--- config.mk ---
export PLATFORM = asap7
export DESIGN_NAME = serial_subtractor
export DESIGN_NICKNAME = d
export VERILOG_FILES = /design/src/rtl/serial_subtractor.sv
export SDC_FILE = /design/constraint.sdc
export NUM_CORES = 1
export LEC_CHECK = 0
export BUFFER_PORTS_ARGS = -buffer_cell BUFx2_ASAP7_75t_R
export CORE_MARGIN = 1.5
export CORE_UTILIZATION = 41
export CORNER = TC
export DETAILED_ROUTE_END_ITERATION = 8
export HOLD_SLACK_MARGIN = 2.0
export SYNTH_ARGS = -nofsm -noshare
export SYNTH_HDL_FRONTEND = slang
export SYNTH_SLANG_ARGS = --single-unit
--- constraint.sdc ---
# times in ps, capacitances in fF
create_clock -name clk -period 260 [get_ports clk]
set_input_delay 39 -clock clk [delete_from_list [all_inputs] [get_ports clk]]
set_output_delay 39 -clock clk [all_outputs]
set_load 2 [all_outputs]
--- src/rtl/serial_subtractor.sv ---
// Bit-serial subtractor: D = X - Y - borrowin, one bit per clock, LSB first,
// sequenced by a start/busy/done handshake around a single full-subtractor cell.
module serial_subtractor #(
    parameter int unsigned WIDTH = 4
) (
    input  logic             clk,
    input  logic             rst,
    input  logic             start,
    input  logic             borrowin,
    input  logic [WIDTH-1:0] X,
    input  logic [WIDTH-1:0] Y,
    output logic             busy,
    output logic             done,
    output logic [WIDTH-1:0] D,
    output logic             borrowout
);

    localparam int unsigned CW = $clog2(WIDTH + 1);

    typedef enum logic [1:0] {
        S_IDLE,
        S_SHIFT,
        S_DONE
    } state_t;

    state_t           state;
    logic [WIDTH-1:0] xs;
    logic [WIDTH-1:0] ys;
    logic [WIDTH-1:0] acc;
    logic [CW-1:0]    cnt;
    logic             b;

    logic             d;
    logic             b_next;
    logic [WIDTH-1:0] acc_next;

    // Full-subtractor cell on the operand LSBs; the difference bit enters at the
    // accumulator MSB so the result is fully assembled after WIDTH shifts.
    always_comb begin
        d        = xs[0] ^ ys[0] ^ b;
        b_next   = (~xs[0] & ys[0]) | (~(xs[0] ^ ys[0]) & b);
        acc_next = (acc >> 1) | (WIDTH'(d) << (WIDTH - 1));
    end

    always_ff @(posedge clk) begin
        if (rst) begin
            state     <= S_IDLE;
            xs        <= '0;
            ys        <= '0;
            acc       <= '0;
            cnt       <= '0;
            b         <= 1'b0;
            busy      <= 1'b0;
            done      <= 1'b0;
            D         <= '0;
            borrowout <= 1'b0;
        end else begin
            case (state)
                S_IDLE: begin
                    done <= 1'b0;
                    if (start) begin
                        xs    <= X;
                        ys    <= Y;
                        b     <= borrowin;
                        acc   <= '0;
                        cnt   <= '0;
                        busy  <= 1'b1;
                        state <= S_SHIFT;
                    end
                end
                S_SHIFT: begin
                    xs  <= xs >> 1;
                    ys  <= ys >> 1;
                    b   <= b_next;
                    acc <= acc_next;
                    cnt <= cnt + 1'b1;
                    if (cnt == CW'(WIDTH - 1)) begin
                        D         <= acc_next;
                        borrowout <= b_next;
                        busy      <= 1'b0;
                        done      <= 1'b1;
                        state     <= S_DONE;
                    end
                end
                S_DONE: begin
                    done  <= 1'b0;
                    state <= S_IDLE;
                end
                default: begin
                    busy  <= 1'b0;
                    done  <= 1'b0;
                    state <= S_IDLE;
                end
            endcase
        end
    end

endmodule
# --- Yosys cells after proc, flatten, opt, wreduce, memory -nomap -nowiden ---
# Index checks and enable logic that the tools add are counted.
word_totals:
  reg_bits: 25
  latchBits: 0
  mem_bits_rw: 0
  mem_bits_ro: 0
  output_inout_bits: 7
  elab_cells: 49
  memories: 0
classes:
  add_sub_neg: 1
  mul: 0
  div_mod_pow: 0
  order_cmp: 0
  eq_ne: 5
  n_shift: 0
  n_mux: 16
  bitwise: 10
  n_reduce_logical: 7
ops:
  columns: ["op", "count"]
  rows:
  - ["one-hot mux 4 bit (2 select lines)", 3]
  - ["two-way mux 4 bit", 3]
  - ["one-hot mux 3 bit (2 select lines)", 1]
  - ["AND reduction 2 bit", 3]
  - ["two-way mux 2 bit", 2]
  - ["inequality test 2 bit, second input constant", 2]
  - ["inverter 1 bit", 4]
  - ["bitwise OR 3 x 4 -> 4 bit", 1]
  - ["one-hot mux 2 bit (2 select lines)", 1]
  - ["adder 3 x 1 -> 3 bit, second input constant", 1]
  - ["equality test 3 x 2 -> 1 bit, second input constant", 1]
  - ["two-way mux 1 bit", 3]
  - ["two-way mux 3 bit", 1]
  - ["one-hot mux 1 bit (3 select lines)", 1]
  - ["AND reduction 3 bit", 1]
  - ["bitwise AND 1 bit", 2]
  - ["equality test 2 x 1 -> 1 bit, second input constant", 1]
  - ["equality test 2 bit, second input constant", 1]
  - ["zero test 2 bit", 1]
  - ["one-hot mux 1 bit (2 select lines)", 1]
  - ["nonzero test 2 bit", 1]
  - ["OR reduction 2 bit", 1]
  - ["XOR 1 bit", 2]
  - ["bitwise OR 1 bit", 1]

# --- Longest topological paths before layout ---
# Gate-level depths: netlist of the first run.
logic_depth:
  word_depth: 5
  ltp_mapped: 6

# --- Worst setup path before layout of the first run ---
# Ideal clock, no wire load.
synth_timing:
  path_kind: "reg-to-reg"
  startpoint: "register state[0]"
  endpoint: "register D[3]"
  arrival_time_ps: 189.0
  required_time_ps: 239.8
  slack_ps: 50.8
  stages_incl_launch_ff: 6
  path_cell_list: "DFFHQNx1 BUFx6f OR5x1 BUFx6f NAND2x1 OA211x2"
synth_via:
  elab_chain_cells: 2
synth_lines:
  columns: ["element", "line", "source"]
  rows:
  - ["start: declaration", "26", "state_t state;"]
  - ["start signal: assignment", "47", "state <= S_IDLE;"]
  - ["start signal: assignment", "68", "state <= S_SHIFT;"]
  - ["start signal: assignment", "82", "state <= S_DONE;"]
  - ["equality test 2 x 1 -> 1 bit", "58", "case (state)"]
  - ["AND reduction 2 bit (no source line)", null, null]
  - ["end signal: assignment", "78", "D <= acc_next;"]
  - ["end: declaration", "14", "output logic [WIDTH-1:0] D,"]
# Every way passes these cells.
# A chain may end at the register's enable or synchronous reset.

# --- Final worst setup path of the first run ---
layout_timing:
  startpoint: "register state[0]"
  endpoint: "register D[2]"
# The elaborated chain is that of the path after synthesis.

==> results.toml, run 1 <==
[sta]
setup_viol = 0
final_min_period_over_clock_period_pct = 88.3
finalSetupTns_ps = 0
finalCriticalPeriod_ps = 230
rsz0062_at_grt = "no"
layout_setup_ws_ps = 30.4
tightest_slew_ps = 92.4
hold_violations = 0
maxSlewHeadroom_pct = 71.1
slew_violations = 0
fin_worst_skew_ps = 5.33
fmax_ghz = 4.36

[layout]
fillers = 208
register_area_um2 = 7.00
area_growth_pct = 16.4
finish.utilization_pct = 50.7
drive_above_1_share_pct = 36.7
final_cell_mix = "24 x DFFHQNx1, 21 x BUFx2, 18 x INVx1"
multi_input_area_um2 = 7.49
n_antenna_cell = 0
final_nets = 153
final_common_cell = "DFFHQNx1"
stdcell_count = 183

[setup_path]
ff2ff_setup_slack_ps = 30
reg2reg_to = "D[2]$_SDFFE_PP0P_"
crit_chain = "OR5x1 -> NAND2x1 -> OA211x2"
start_kind = "flip-flop"
path_class = "reg2reg"
worstPathRequired_ps = 300
worstReg2RegStart = "state[0]$_SDFFE_PP0P_"
crit_buf_inv = 0
cpPeakStageDelay_ps = 89
critical_path_arrival_ps = 269
cp_max_fo = 11
end_kind = "flip-flop"
crit_cells = 3
cp_slowest_cell = "OR5x1"
cp_top_family = "simple AND/OR/NAND/NOR gates"
ff2ff_path_depth = 3

[status]
status = "finished clean"

[logic_synthesis]
synth_cell_type_count = 23
synth_cells = 119
synth-seq-cells = 24
synth-seq-area-share_pct = 43.2
avgSynthCellArea_um2 = 0.136
yosysTopAreaCellShare_pct = 43.2
synthTopCellsByArea = "DFFHQNx1 43%, NAND2x1 8.6%, AOI221x1 7.6%"
syn-cell-area_um2 = 16.2
synthesis.nets = 132
ys_warn_count = 1
yosysTopAreaCell = "DFFHQNx1"

[pwr]
clockPowerShare_pct = 24.0
power_density_nw_per_um2 = 10700
intPower_mw = 0.145
swShare_pct = 27.9
pwr-share-seq_pct = 59.0
ir_drop_uv = 2790
p_leak_nw = 15.0
comb_power_share_pct = 17.0
power_switching_mw = 0.0562

[cts]
htreeDepth = 1
cts_root_buf = "BUFx2"
cts_buffers = 3
clockBufferDepth = 2
cts.clk_slew.worst_paths_ps = 45
insertion_delay_ps = 50
cts_resized = 0
postCtsSetupBuffers = 0
hold_buffers = 0
cts.sinks = 24
cts_tree = "built"

[detailed_routing]
m4_length_um = 15
drc_errors = 0
wl_um = 266
drtIter0Drc = 20
drt-m2-wl_um = 114
via_per_inst = 5.75
top_layer = "M5"
drtPass1Iterations = 2
wl_per_cell_um = 1.45
drtAntennaViolNets = 0
route.vias.total = 1053
wl_m3_um = 122

[global_route]
grt_max_degree = 15
grt_pass1_wl_um = 452
grt_usage_pct = 3.91
grt_pass1_vias = 1058
grt_overflow = 0

[placed_design]
hpwlAfterDp_um = 206
place_inst = 179
pre_cts_ws_ps = 31.9
port_buffers = 18
finalWeightedCongestion = 0.465

[floorplan]
fp.dieW_um = 9.29
fp.coreArea_um2 = 37.2
ios = 19
rows = 22
start_util_pct = 43.5
dieArea_um2 = 86.2
die-height_um = 9.29

[min_path]
min_to = "xs[1]$_SDFFE_PP0P_"
holdPathStages = 3
worstHoldStart = "X[1]"
hp-class = "in2reg"

[flow_run]
drv_cap = 0
final cells by class:
| cell class | instances | area share (%) |
|---|---|---|
| Clock inverter | 1 | 0.387 |
| Multi-Input combinational cell | 68 | 39.8 |
| Timing Repair Buffer | 24 | 10.1 |
| Sequential cell | 24 | 37.1 |
| Inverter | 19 | 4.72 |
| Clock buffer | 3 | 1.16 |
| Tap cell | 44 | 6.81 |
cells by family after synthesis:
kind of cell	count (synthesis)	synth area share (%)
compound gates	35	27.5
fa+ha+maj	1	1.26
buf+inv	27	10.5
flops	24	43.2
simple gates	32	17.6
state kept, by name (all words and copies together), names as in the netlist:
signal	cells
D	4
xs	4
ys	4
acc	3
cnt	3
state	2
b	1
borrowout	1
busy	1
done	1
worst min-delay path: stages:
cell,delay (ps)
BUFx2,15
NAND2x1,11
AOI221x1,14
layer usage:
| layer | track usage (%) | up-vias |
|---|---|---|
| M1 | - | 440 |
| M2 | 8.24 | 567 |
| M3 | 7.38 | 32 |
| M4 | 1.69 | 14 |
| M5 | 1.85 | 0 |
| M6 | 0 | 0 |
| M7 | 0 | - |
per-stage QoR:
stage | hold WS, ps | power (mW) | instance area (um^2)
6_report | 10.1 | 0.201 | 18.9
4_1_cts | 9.50 | 0.202 | 18.9
2_1_floorplan | 37.1 | 0.151 | 16.2
5_1_grt | 8.08 | 0.208 | 18.9
3_3_place_gp | 58.7 | 0.158 | 18.6
3_5_place_dp | 59.9 | 0.158 | 18.6
power by group through the flow:
stage | Combinational, mW | Clock (mW) | Sequential (mW)
6_report | 0.0341 | 0.0483 | 0.119
5_1_grt | 0.0359 | 0.0525 | 0.119
4_1_cts | 0.0345 | 0.0491 | 0.119
3_5_place_dp | 0.0343 | 0 | 0.124
3_3_place_gp | 0.0341 | 0 | 0.124
2_1_floorplan | 0.0282 | 0 | 0.123
how the worst max path moves through the flow:
stage | startpoint | end | slack (ps)
after global routing | state[0]$_SDFFE_PP0P_ | D[1]$_SDFFE_PP0P_ | 24
after floorplan | state[0]$_SDFFE_PP0P_ | D[3]$_SDFFE_PP0P_ | 51
after detailed placement | state[0]$_SDFFE_PP0P_ | D[2]$_SDFFE_PP0P_ | 32
final | state[0]$_SDFFE_PP0P_ | D[2]$_SDFFE_PP0P_ | 30
after global placement | state[0]$_SDFFE_PP0P_ | D[2]$_SDFFE_PP0P_ | 36
after CTS | state[0]$_SDFFE_PP0P_ | D[2]$_SDFFE_PP0P_ | 30
synthesized netlist by cell type:
master,n
AND2x2,3
AND3x1,3
AO21x1,3
AO22x1,1
AO32x1,3
AOI211x1,1
AOI221x1,6
BUFx2,2
BUFx3,3
BUFx4f,1
BUFx6f,2
DFFHQNx1,24
FAx1,1
INVx1,18
INVx5,1
NAND2x1,16
NOR2x1,7
OA211x2,9
OA21x2,10
OAI21x1,2
OR3x1,1
OR4x1,1
OR5x1,1
(Power assumes the default switching activity.)
==> run 2, diff against run 1 <==
==> constraint.sdc (replaced) <==
# times in ps, capacitances in fF
create_clock -name clk -period 260 [get_ports clk]
set_input_delay 26 -clock clk [delete_from_list [all_inputs] [get_ports clk]]
set_output_delay 26 -clock clk [all_outputs]
set_load 2 [all_outputs]
==> results.toml, run 2 (synthesis results as in run 1) <==
[sta]
final_min_period_over_clock_period_pct = 88.4
maxSlewHeadroom_pct = 71.1
hold_violations = 0
hold_ws_ps = 7.14
setup_viol = 0
fmax_ghz = 4.35
fin_worst_skew_ps = 5.20
slew_violations = 0
finalCriticalPeriod_ps = 230
rsz0062_at_grt = "no"
finalSetupTns_ps = 0
tightest_slew_ps = 92.5
layout_setup_ws_ps = 30.2

[setup_path]
cp_max_fo = 11
crit_end = "D[2]$_SDFFE_PP0P_"
crit_cells = 3
crit_chain = "OR5x1 -> NAND2x1 -> OA211x2"
end_kind = "flip-flop"
cp_top_family = "simple AND/OR/NAND/NOR gates"
path_class = "reg2reg"
reg2reg_to = "D[2]$_SDFFE_PP0P_"
ff2ff_setup_slack_ps = 30
crit_buf_inv = 0
start_kind = "flip-flop"
critPathLaunch = "state[0]$_SDFFE_PP0P_"
worstPathRequired_ps = 299
cp_slowest_cell = "OR5x1"
ff2ff_path_depth = 3
worstReg2RegStart = "state[0]$_SDFFE_PP0P_"
cpPeakStageDelay_ps = 89
critical_path_arrival_ps = 269

[detailed_routing]
drtIter0Drc = 18
drtPass1Iterations = 3
drtAntennaViolNets = 0
via_per_inst = 5.58
drt-m2-wl_um = 114
wl_per_cell_um = 1.40
drc_errors = 0
m4_length_um = 15
wl_m3_um = 122
route.vias.total = 1054
wl_um = 265

[floorplan]
start_util_pct = 43.5
ios = 19
die-height_um = 9.29
fp.dieW_um = 9.29
rows = 22
dieArea_um2 = 86.2
fp.coreArea_um2 = 37.2

[cts]
hold_buffers = 6
cts.sinks = 24
cts_resized = 0
cts_buffers = 3
htreeDepth = 1
cts_root_buf = "BUFx2"
clockBufferDepth = 2
postCtsSetupBuffers = 0
cts_tree = "built"
insertion_delay_ps = 50
cts.clk_slew.worst_paths_ps = 41

[placed_design]
pre_cts_ws_ps = 31.9
finalWeightedCongestion = 0.465
port_buffers = 18
hpwlAfterDp_um = 206

[global_route]
grt_max_degree = 15
grt_overflow = 0
grt_usage_pct = 3.88
grt_pass1_vias = 1061
grt_pass1_wl_um = 448

[layout]
finish.utilization_pct = 51.8
area_growth_pct = 19.1
final_nets = 159
register_area_um2 = 7.00
final_common_cell = "BUFx2"
final_cell_mix = "27 x BUFx2, 24 x DFFHQNx1, 18 x INVx1"
multi_input_area_um2 = 7.49
fillers = 203
n_antenna_cell = 0
reg_top3 = "D x4, xs x4, ys x4"
drive_above_1_share_pct = 39.3

[min_path]
worstHoldStart = "Y[3]"
hp-class = "in2reg"

[status]
status = "finished clean"

[flow_run]
drv_cap = 0

[pwr]
p_leak_nw = 15.4
ir_drop_uv = 2800
power_density_nw_per_um2 = 10500
-- run 2: changes by cell type in the layout (fill, tap and decap cells not counted) --
cell | previous run | this run
BUFx2 | 21 | 27
-- run 2: worst register-to-register path, stage by stage, from the launching register on --
cell and delay [ps]:
DFFHQNx1 78, OR5x1 89, NAND2x1 24, OA211x2 29
-- run 2: layer usage --
| metal | track usage [%] | part of all wire (%) | vias to the layer above |
|---|---|---|---|
| M7 | 0 | 0 | - |
| M6 | 0 | 0 | 0 |
| M5 | 1.70 | 4.5 | 0 |
| M4 | 1.45 | 5.7 | 14 |
| M3 | 7.48 | 46 | 29 |
| M2 | 8.28 | 43 | 559 |
| M1 | - | - | 452 |
-- run 2: where the power goes --
part	switching [mW]	internal, mW
Sequential	0.00406	0.115
Clock	0.0343	0.0137
Combinational	0.0177	0.0178
Total	0.0561	0.146
-- run 2: through the flow --
stage | cell area, um^2 | total power, mW | instances
6_report | 19.3 | 0.202 | 189
5_1_grt | 19.3 | 0.209 | 189
4_1_cts | 19.3 | 0.204 | 189
3_5_place_dp | 18.6 | 0.158 | 179
3_3_place_gp | 18.6 | 0.158 | 179
2_1_floorplan | 16.2 | 0.151 | 119
-- run 2: area by class of cell --
class                           instances  share of cell area [%]
Tap cell                               44                    6.65
Multi-Input combinational cell         68                    38.9
Clock buffer                            3                    1.13
Clock inverter                          1                   0.378
Sequential cell                        24                    36.3
Inverter                               19                    4.61
Timing Repair Buffer                   30                    12.1
-- run 2: worst min path at each step --
stage	to	cells after the start	slack, ps
6_report	ys[3]$_SDFFE_PP0P_	4	7
5_1_grt	xs[3]$_SDFFE_PP0P_	4	5
3_3_place_gp	done$_SDFFE_PP0P_	1	59
4_1_cts	ys[3]$_SDFFE_PP0P_	4	7
2_1_floorplan	ys[0]$_SDFFE_PP0P_	1	24
3_5_place_dp	ys[2]$_SDFFE_PP0P_	3	59
==> run 3, diff against run 2 <==
--- a/config.mk
+++ b/config.mk
@@ -9,3 +9,3 @@
 export CORE_MARGIN = 1.5
-export CORE_UTILIZATION = 41
+export CORE_UTILIZATION = 55
 export CORNER = TC
@@ -13,2 +13,3 @@
 export HOLD_SLACK_MARGIN = 2.0
+export PLACE_DENSITY = 0.79
 export SYNTH_ARGS = -nofsm -noshare
==> constraint.sdc (replaced) <==
# times in ps, capacitances in fF
create_clock -name clk -period 260 [get_ports clk]
set_input_delay 65 -clock clk [delete_from_list [all_inputs] [get_ports clk]]
set_output_delay 65 -clock clk [all_outputs]
set_load 2 [all_outputs]
==> results.toml, run 3 (synthesis results as in run 1) <==
[sta]
hold_ws_ps = 35.3
finalSetupTns_ps = 0
layout_setup_ws_ps = 7.35
slew_violations = 0
finalCriticalPeriod_ps = 253
rsz0062_at_grt = "no"
fin_worst_skew_ps = 5.73
tightest_slew_ps = 98.1
final_min_period_over_clock_period_pct = 97.2
fmax_ghz = 3.96
maxSlewHeadroom_pct = 69.3
setup_viol = 0
hold_violations = 0

[floorplan]
die-height_um = 8.43
fp.coreArea_um2 = 27.7
ios = 19
start_util_pct = 58.5
fp.dieW_um = 8.43
rows = 19
dieArea_um2 = 71.0

[layout]
final_nets = 150
final_common_cell = "DFFHQNx1"
n_antenna_cell = 0
fillers = 146
area_growth_pct = 13.3
stdcell_count = 174
final_cell_mix = "24 x DFFHQNx1, 21 x BUFx2, 18 x INVx1"
reg_top3 = "D x4, xs x4, ys x4"
drive_above_1_share_pct = 35.3
finish.utilization_pct = 66.3
fin_area_um2 = 18.4

[global_route]
grt_max_degree = 15
grt_pass1_vias = 1022
grt_pass1_wl_um = 415
grt_usage_pct = 4.54
grt_overflow = 0

[flow_run]
drv_cap = 0

[setup_path]
worstReg2RegStart = "state[0]$_SDFFE_PP0P_"
path_class = "reg2reg"
end_kind = "flip-flop"
critPathLaunch = "state[0]$_SDFFE_PP0P_"
cp_max_fo = 11
start_kind = "flip-flop"
ff2ff_setup_slack_ps = 7
ff2ff_path_depth = 3
critical_path_arrival_ps = 291
worstPathRequired_ps = 298

[min_path]
hp-class = "in2reg"
holdPathStages = 3
worstHoldStart = "Y[0]"

[cts]
clockBufferDepth = 2
insertion_delay_ps = 52
cts.sinks = 24
cts_buffers = 3
postCtsSetupBuffers = 0
hold_buffers = 0
cts_resized = 0
cts.clk_slew.worst_paths_ps = 45
cts_tree = "built"
cts_root_buf = "BUFx2"
htreeDepth = 1

[pwr]
ir_drop_uv = 6880
power_density_nw_per_um2 = 10900
finalPower_mw = 0.200
p_leak_nw = 14.5

[detailed_routing]
route.vias.total = 1076
drtAntennaViolNets = 0
via_per_inst = 6.18
drtIter0Drc = 17
wl_um = 252
wl_per_cell_um = 1.45
drc_errors = 0
drtPass1Iterations = 2

[placed_design]
pre_cts_ws_ps = 15.9
place_inst = 170
hpwlAfterDp_um = 181
finalWeightedCongestion = 0.495
post_dp_cell_area_um2 = 18.1
port_buffers = 18

[status]
status = "finished clean"
-- run 3: path summary, 6_finish.rpt --
path | end
worst min-delay path | ys[0]$_SDFFE_PP0P_
worst max register to register | D[0]$_SDFFE_PP0P_
worst max-delay path | D[0]$_SDFFE_PP0P_
worst min register to register | done$_SDFFE_PP0P_
-- run 3: layout make-up --
class	instances	area (um^2)	share of cell area, %
Tap cell	38	1.11	6.04
Sequential cell	24	7.00	38.1
Clock inverter	1	0.0729	0.397
Clock buffer	3	0.219	1.19
Inverter	19	0.889	4.85
Timing Repair Buffer	21	1.57	8.58
Multi-Input combinational cell	68	7.49	40.8
-- run 3: worst max-delay path, cell delays in order (launching register included) --
cell and delay, ps:
DFFHQNx1 91, OR5x1 94, NAND2x1 23, OA211x2 29
-- run 3: metal layers --
layer  part of all wire (%)  GRT usage, %  wire (um)  up-vias
M2                       40          10.3        102      572
M7                        0             0          0        -
M1                        -             -          -      434
M3                       44          7.60        110       56
M6                        0             0          0        0
M5                      6.7          2.04         17        0
M4                      9.1          2.66         23       14
-- run 3: report_power, final --
group          internal [mW]  switching (mW)  total, mW  leakage (nW)
Combinational         0.0153          0.0165     0.0318          8.90
Sequential             0.115         0.00456      0.119          5.35
Clock                 0.0137          0.0350     0.0486         0.281
